===== config.mk =====
export PLATFORM = ihp-sg13g2
export DESIGN_NAME = multi_ratio_divider
export DESIGN_NICKNAME = d
export VERILOG_FILES = /design/src/rtl/multi_ratio_divider.sv
export SDC_FILE = /design/constraint.sdc
export NUM_CORES = 2
export LEC_CHECK = 0
export BUFFER_PORTS_ARGS = -buffer_cell sg13g2_buf_2
export CORE_ASPECT_RATIO = 0.6
export CORE_MARGIN = 30
export CORE_UTILIZATION = 57
export DETAILED_ROUTE_END_ITERATION = 10
export PLACE_DENSITY = 0.78
export SLEW_MARGIN = 20
export SYNTH_ARGS = -nofsm -noshare
export SYNTH_HDL_FRONTEND = slang
export SYNTH_SLANG_ARGS = --single-unit

===== constraint.sdc =====
create_clock -name clk -period 8.1 [get_ports clk]
set_input_delay 0.81 -clock clk [delete_from_list [all_inputs] [get_ports clk]]
set_output_delay 0.81 -clock clk [all_outputs]
set_load 0.1 [all_outputs]

===== src/rtl/multi_ratio_divider.sv =====
// multi_ratio_divider: N-channel rational rate generator (outclk = inclk * mult/div).
// Double-buffered ratios, per-channel enable, fixed-width pulses with one-deep pending.
module multi_ratio_divider #(
    parameter int CHANNELS     = 4,
    parameter int COUNT_BITS   = 32,
    parameter int PULSE_CYCLES = 4
) (
    input  logic                           clk,
    input  logic                           rst,
    input  logic                           inclk,
    input  logic [CHANNELS-1:0]            enable,
    input  logic                           load,
    input  logic                           clear_flags,
    input  logic [CHANNELS*COUNT_BITS-1:0] multiplicand,
    input  logic [CHANNELS*COUNT_BITS-1:0] dividend,
    output logic [CHANNELS-1:0]            outclk,
    output logic [CHANNELS-1:0]            ratio_err,
    output logic [CHANNELS-1:0]            overrun
);
    localparam int CB = COUNT_BITS;
    localparam int PW = $clog2(PULSE_CYCLES + 1);
    localparam logic [PW-1:0] PULSE_INIT = PW'(PULSE_CYCLES);

    logic r_s1, r_s2, r_s3;
    logic w_tick;

    always_ff @(posedge clk or posedge rst) begin
        if (rst) begin
            r_s1 <= 1'b0;
            r_s2 <= 1'b0;
            r_s3 <= 1'b0;
        end else begin
            r_s1 <= inclk;
            r_s2 <= r_s1;
            r_s3 <= r_s2;
        end
    end

    assign w_tick = r_s2 & ~r_s3;

    genvar i;
    generate
        for (i = 0; i < CHANNELS; i++) begin : g_ch
            logic [CB-1:0] r_mult, r_div, r_acc;
            logic [PW-1:0] r_pcnt;
            logic          r_pend, r_out, r_err, r_ovr;
            logic [CB:0]   w_sum, w_diff;
            logic          w_zero, w_sat, w_go, w_trig, w_busy;

            assign w_zero = (r_div == '0);
            assign w_sat  = (r_mult > r_div);
            assign w_sum  = {1'b0, r_acc} + {1'b0, r_mult};
            assign w_diff = w_sum - {1'b0, r_div};
            assign w_go   = w_tick & enable[i] & ~load & ~w_zero;
            // Oversized ratios saturate to one trigger per tick.
            assign w_trig = w_go & (w_sat | (w_sum >= {1'b0, r_div}));
            assign w_busy = (r_pcnt != '0) | r_pend;

            always_ff @(posedge clk or posedge rst) begin
                if (rst) begin
                    r_mult <= '0;
                    r_div  <= '0;
                    r_acc  <= '0;
                    r_pcnt <= '0;
                    r_pend <= 1'b0;
                    r_out  <= 1'b0;
                    r_err  <= 1'b0;
                    r_ovr  <= 1'b0;
                end else begin
                    r_err <= w_zero | w_sat;
                    if (load) begin
                        r_mult <= multiplicand[i*CB +: CB];
                        r_div  <= dividend[i*CB +: CB];
                        r_acc  <= '0;
                    end else if (w_go) begin
                        if (w_sat)
                            r_acc <= '0;
                        else if (w_trig)
                            r_acc <= w_diff[CB-1:0];
                        else
                            r_acc <= w_sum[CB-1:0];
                    end
                    // The cycle with pcnt==0 after a pulse is the forced low gap.
                    if (r_pcnt != '0) begin
                        r_pcnt <= r_pcnt - 1'b1;
                        if (r_pcnt == PW'(1))
                            r_out <= 1'b0;
                    end else if (r_pend) begin
                        r_pcnt <= PULSE_INIT;
                        r_out  <= 1'b1;
                        r_pend <= 1'b0;
                    end else if (w_trig) begin
                        r_pcnt <= PULSE_INIT;
                        r_out  <= 1'b1;
                    end
                    if (w_trig && w_busy && !r_pend)
                        r_pend <= 1'b1;
                    if (w_trig && r_pend)
                        r_ovr <= 1'b1;
                    else if (clear_flags)
                        r_ovr <= 1'b0;
                end
            end

            assign outclk[i]    = r_out;
            assign ratio_err[i] = r_err;
            assign overrun[i]   = r_ovr;
        end
    endgenerate
endmodule

After elaboration in Yosys (flattened, before gate mapping)
Cells that the tools add are included.
{"block": "classes", "addsub": 12, "magnitude_cmp": 8, "eq_ne": 12, "muxes": 57, "bitwise": 35, "n_reduce_logical": 40}
{"op": "two-way mux 32 bit", "n": 16}
{"op": "adder 32 x 32 -> 33 bit", "n": 4}
{"op": "greater-or-equal comparator 33 x 32 -> 1 bit", "n": 4}
{"op": "greater-than comparator 32 bit", "n": 4}
{"op": "logical NOT 32 bit", "n": 4}
{"op": "subtractor 32 bit", "n": 4}
{"op": "two-way mux 3 bit", "n": 12}
{"op": "two-way mux 1 bit", "n": 29}
{"op": "nonzero test 3 bit", "n": 8}
{"op": "bitwise AND 1 bit", "n": 17}
{"op": "inequality test 2 x 1 -> 1 bit, second input constant", "n": 8}
{"op": "nonzero test 2 bit", "n": 8}
{"op": "equality test 3 x 1 -> 1 bit, second input constant", "n": 4}
{"op": "logical AND 1 bit", "n": 12}
{"op": "OR 1 bit", "n": 12}
{"op": "subtractor 3 x 1 -> 3 bit, second input constant", "n": 4}
{"op": "AND reduction 2 bit", "n": 4}
{"op": "NOT 1 bit", "n": 6}
{"op": "logical NOT 1 bit", "n": 4}
{"block": "word_totals", "register_bits": 415, "inputBits": 265, "output_inout_bits": 12, "word_cells": 199}

Longest topological paths before layout
{"block": "logic_depth", "word_depth": 10, "mapped_depth": 43, "ltp_nobuf": 29}

Worst setup path before layout
No wires, ideal clock.
{"block": "synth_path", "path_kind": "register to register", "from": "reg g_ch[3].r_acc[1]", "to": "reg g_ch[3].r_acc[1]", "setup_ns": 0.119, "arrival_time_ns": 4.659, "required_time_ns": 7.981, "slack_ns": 3.322, "path_stages_with_launch": 40, "path_buffers": 10, "synth_period_minus_slack_ns": 4.778, "cell_sequence": "dfrbpq_1 -> buf_16 -> a22oi_1 -> buf_4 -> or4_1 -> buf_8 -> a21o_1 -> buf_4 -> a21o_1 -> a221oi_1 -> nor3_2 -> or4_1 -> nand4_1 -> buf_4 -> nor3_1 -> or4_1 -> buf_4 -> a221oi_1 -> (+4 left out) -> nor4_2 -> a21oi_1 -> nor3_2 -> a21o_2 -> buf_8 -> a22oi_1 -> or3_1 -> buf_2 -> or2_1 -> a221oi_1 -> a221oi_1 -> or3_1 -> a221oi_1 -> buf_2 -> a221oi_1 -> and3_2 -> or3_1 -> nand3_1"}
{"block": "synth_between", "elab_chain_len": 8, "elab_cells_between_ends": 9, "cone_classes": "2 x add/sub; 1 x order compare; 4 x mux; 2 x bitwise"}
{"element": "start: declaration", "line": "44", "rtl": "logic [CB-1:0] r_mult, r_div, r_acc;"}
{"element": "start signal: assignment", "line": "79", "rtl": "r_acc <= w_diff[CB-1:0];"}
{"element": "start signal: assignment", "line": "81", "rtl": "r_acc <= w_sum[CB-1:0];"}
{"element": "adder 32 x 32 -> 33 bit (*)", "line": "52", "rtl": "assign w_sum = {1'b0, r_acc} + {1'b0, r_mult};"}
{"element": "greater-or-equal comparator 33 x 32 -> 1 bit", "line": "56", "rtl": "assign w_trig = w_go & (w_sat | (w_sum >= {1'b0, r_div}));"}
{"element": "OR 1 bit", "line": "56"}
{"element": "bitwise AND 1 bit", "line": "56"}
{"element": "two-way mux 32 bit (*)", "line": "78", "rtl": "else if (w_trig)"}
{"element": "two-way mux 32 bit (*)", "line": "76", "rtl": "if (w_sat)"}
{"element": "two-way mux 32 bit (*)", "line": "75", "rtl": "end else if (w_go) begin"}
{"element": "two-way mux 32 bit (*)", "line": "71", "rtl": "if (load) begin"}
Every way passes the cells marked *; elsewhere a longest branch is shown, timed or not. The select of a mux whose other input is x is not followed.
A chain may end at the register's enable or synchronous reset.

Worst setup path in the final report
{"block": "layout_path", "from": "reg g_ch[0].r_mult[1]", "to": "reg g_ch[0].r_acc[3]"}
{"block": "layout_between", "elab_chain_len": 8, "elab_cells_between_ends": 10, "cone_classes": "2 x add/sub; 2 x order compare; 4 x mux; 2 x bitwise"}
{"element": "start: declaration", "line": "44"}
{"element": "start signal: assignment", "line": "72", "rtl": "r_mult <= multiplicand[i*CB +: CB];"}
{"element": "adder 32 x 32 -> 33 bit", "line": "52"}
{"element": "greater-or-equal comparator 33 x 32 -> 1 bit", "line": "56"}
{"element": "OR 1 bit", "line": "56"}
{"element": "bitwise AND 1 bit", "line": "56"}
{"element": "two-way mux 32 bit", "line": "78"}
{"element": "two-way mux 32 bit (*)", "line": "76"}
{"element": "two-way mux 32 bit (*)", "line": "75"}
{"element": "two-way mux 32 bit (*)", "line": "71"}
{"element": "end signal: assignment", "line": "79"}
{"element": "end signal: assignment", "line": "81"}
{"element": "end: declaration", "line": "44"}
Marks and branches as above.

==> out/qor.txt <==
Synth area leaders: dfrbpq_1 32%, xnor2_1 8.5%, o21ai_1 7.5%
Wirelength per Cell: 28.43 um
clk_skew: 11.31 ps
sequential-to-total area share from yosys stat: 31.66%
Reg clk slew, reported paths: 30 ps
maximum fanout along the worst path: 7
ys flop type: dfrbpq_1
layout net count: 5096
Port Buffers: 276
cell count after synthesis: 4908
Tmin final: 6131 ps
total routed wirelength: 137400 um
share of cells above drive strength 1: 7.509%
GRT Util Overall: 10.93%
post-cts sizing count: 0
crit path capture: g_ch[0].r_acc[3]$_DFFE_PP0P_
Clock Path Buffers: 3
largest area contributor in the netlist: dfrbpq_1
Max-cap violations: 0
Ys Warns: 1
Setup Fix Bufs, Post-CTS: 0
Initial Util: 57.70%
DRC viols: 0
Top cell by count, worst path: o21ai_1
# Taps: 0
peak supply drop: 5.431 mV
PnR worst setup slack: 1969 ps
post-route ant nets: 0
Ports: 277
unrepaired setup endpoints after global routing: false
H-Tree Level Count: 3
synth cell count leaders: 572 x buf_1, 550 x nand2_1, 531 x o21ai_1
Critical R2R Capture: g_ch[0].r_acc[3]$_DFFE_PP0P_
status: finished, final reports clean
Slew @ Worst Pin: 1188 ps
crit-path max cell delay: 620 ps
syn_area_per_cell: 13.08 um2
leakage dissipation: 3173 nW
reg-to-reg startpoint: g_ch[0].r_mult[1]$_DFFE_PP0P_
CTS tree: built
initial antenna violation count: 0
Worst setup EP type: flip-flop
row cnt: 68
diodes inserted: 0
first-pass GRT wire length: 212300 um
CTS Sinks: 415
Core ar.: 0.1113 mm2
total power: 6.312 mW
Yosys reg bits: 415
cell count after placement: 4768
Detail Placement HPWL: 110000 um
crit share post-route: 75.69%
Min-Delay Path Class: reg2reg
dpl ws: 2179 ps
Die X: 493.3 um
setup TNS: 0 ps
GP Congestion: 0.5095
worst endpoint required time: 8280 ps
Layout Utilization: 59.33%
Max Slew Vio Count: 0
Crit Path Category: reg2reg
endpoints failing setup: 0
Pre-antenna DRT Iters: 5
Iter 0 DRT Violations: 1781
count leader, synth: buf_1
Num CTS Buffers: 61
Worst EP arrival: 6310 ps
non-filler instance count after layout: 4834
grt ovf: 0
die area: 0.1579 mm2
Vias: 32130
power per cell area: 95.60 mW/mm2
crit path launch type: flip-flop
R2R Setup Slk: 1970 ps
Crit-path slowest cell: nor4_1
worst rel slew slack: 52.60%
depth of the most critical reg-to-reg path: 31
syn_nets: 5173
die outline height: 320.0 um
synthesis-to-layout area growth: 2.828%
max-fanout violation count: 0
# hold bufs at CTS: 0
largest net degree at the start of global routing: 9
clk root buf: buf_16
Synth Cell Area: 0.06421 mm2
Clk Latency, worst-skew pair: 300 ps
maximum clock frequency: 0.1631 GHz
top cell type's share of synthesized area: 31.66%
vias per inst: 6.647
Synth cell types: 38
final hold viol count: 0
number of global-route vias before repair: 32120
Critical Path Source: g_ch[0].r_mult[1]$_DFFE_PP0P_
[worst max-delay path, delay by kind of cell (launching register included)]
| kind | cells | cell delay [ps] |
|---|---|---|
| DFF | 1 | 260 |
| and+or+nand+nor | 14 | 2670 |
| AOI/OAI and AO/OA | 13 | 2120 |
| buffers and inverters | 2 | 460 |
| xor gates and xnor gates | 2 | 510 |
[cells in the final DEF (no fill, tap or decap), types with 91 or more instances in the layout]
cell type | synthesis | routed
nand3_1 | 126 | 126
a21o_1 | 92 | 92
o21ai_1 | 531 | 531
nand2_1 | 550 | 550
xnor2_1 | 376 | 376
xor2_1 | 180 | 180
nor2_1 | 399 | 399
a221oi_1 | 91 | 91
buf_2 | 61 | 276
nand2b_1 | 110 | 110
a21oi_1 | 215 | 215
dfrbpq_1 | 415 | 415
and2_1 | 92 | 92
mux2_1 | 135 | 135
buf_1 | 572 | 267
nor3_1 | 119 | 119
inv_1 | 232 | 233
[logic make-up (layout without fill, tap and decap cells)]
family,Yosys count,in the layout,share of synthesized area [%]
mux,135,135,3.815
compound gates,1006,1006,15.74
xor+xnor,556,556,12.57
simple gates,1881,1881,25.56
buf+inv,915,841,10.66
flops,415,415,31.66
[per-stage QoR]
stage	hold slack (ps)	cell area [um2]
after CTS	190.9	66030
after detailed placement	184.2	63070
final	191.0	66030
after floorplan	183.6	64210
after global placement	185.5	63070
after global routing	198.3	66030
[state kept, by name, summed over array words and instances (netlist names), 4 cells and up]
name         cells
g_ch.r_div     128
g_ch.r_mult    128
g_ch.r_pend      4
g_ch.r_err       4
g_ch.r_acc     128
g_ch.r_out       4
g_ch.r_pcnt     12
g_ch.r_ovr       4
[worst min path at each step]
stage | from | to | cells past startpoint
finish | r_s1$_DFF_PP0_ | r_s2$_DFF_PP0_ | 0
detailed placement | r_s1$_DFF_PP0_ | r_s2$_DFF_PP0_ | 0
global route | r_s1$_DFF_PP0_ | r_s2$_DFF_PP0_ | 0
CTS | r_s1$_DFF_PP0_ | r_s2$_DFF_PP0_ | 0
global placement | r_s1$_DFF_PP0_ | r_s2$_DFF_PP0_ | 0
floorplan | r_s1$_DFF_PP0_ | r_s2$_DFF_PP0_ | 0
[layout make-up]
| class | count | area, um2 |
|---|---|---|
| multi-input cells | 3578 | 37040 |
| flip-flops and latches | 415 | 20330 |
| inverters | 232 | 1263 |
| fillers | 6076 | 45260 |
| clock inverters | 1 | 5.443 |
| repair buffers | 543 | 4442 |
| clock buffers | 65 | 2948 |
[layer usage]
metal | track usage (%) | wire [um]
Metal5 | 0.01711 | 135
Metal2 | 25.15 | 67870
Metal4 | 0.06594 | 4463
Metal3 | 19.01 | 64950
[power by group]
group          total [mW]  switching, mW  internal [mW]
clock network        1.82          0.651           1.17
registers            3.11          0.173           2.94
logic                1.38          0.810          0.568
total                6.31           1.63           4.68
No activity file was read; power rests on OpenSTA's default activity.
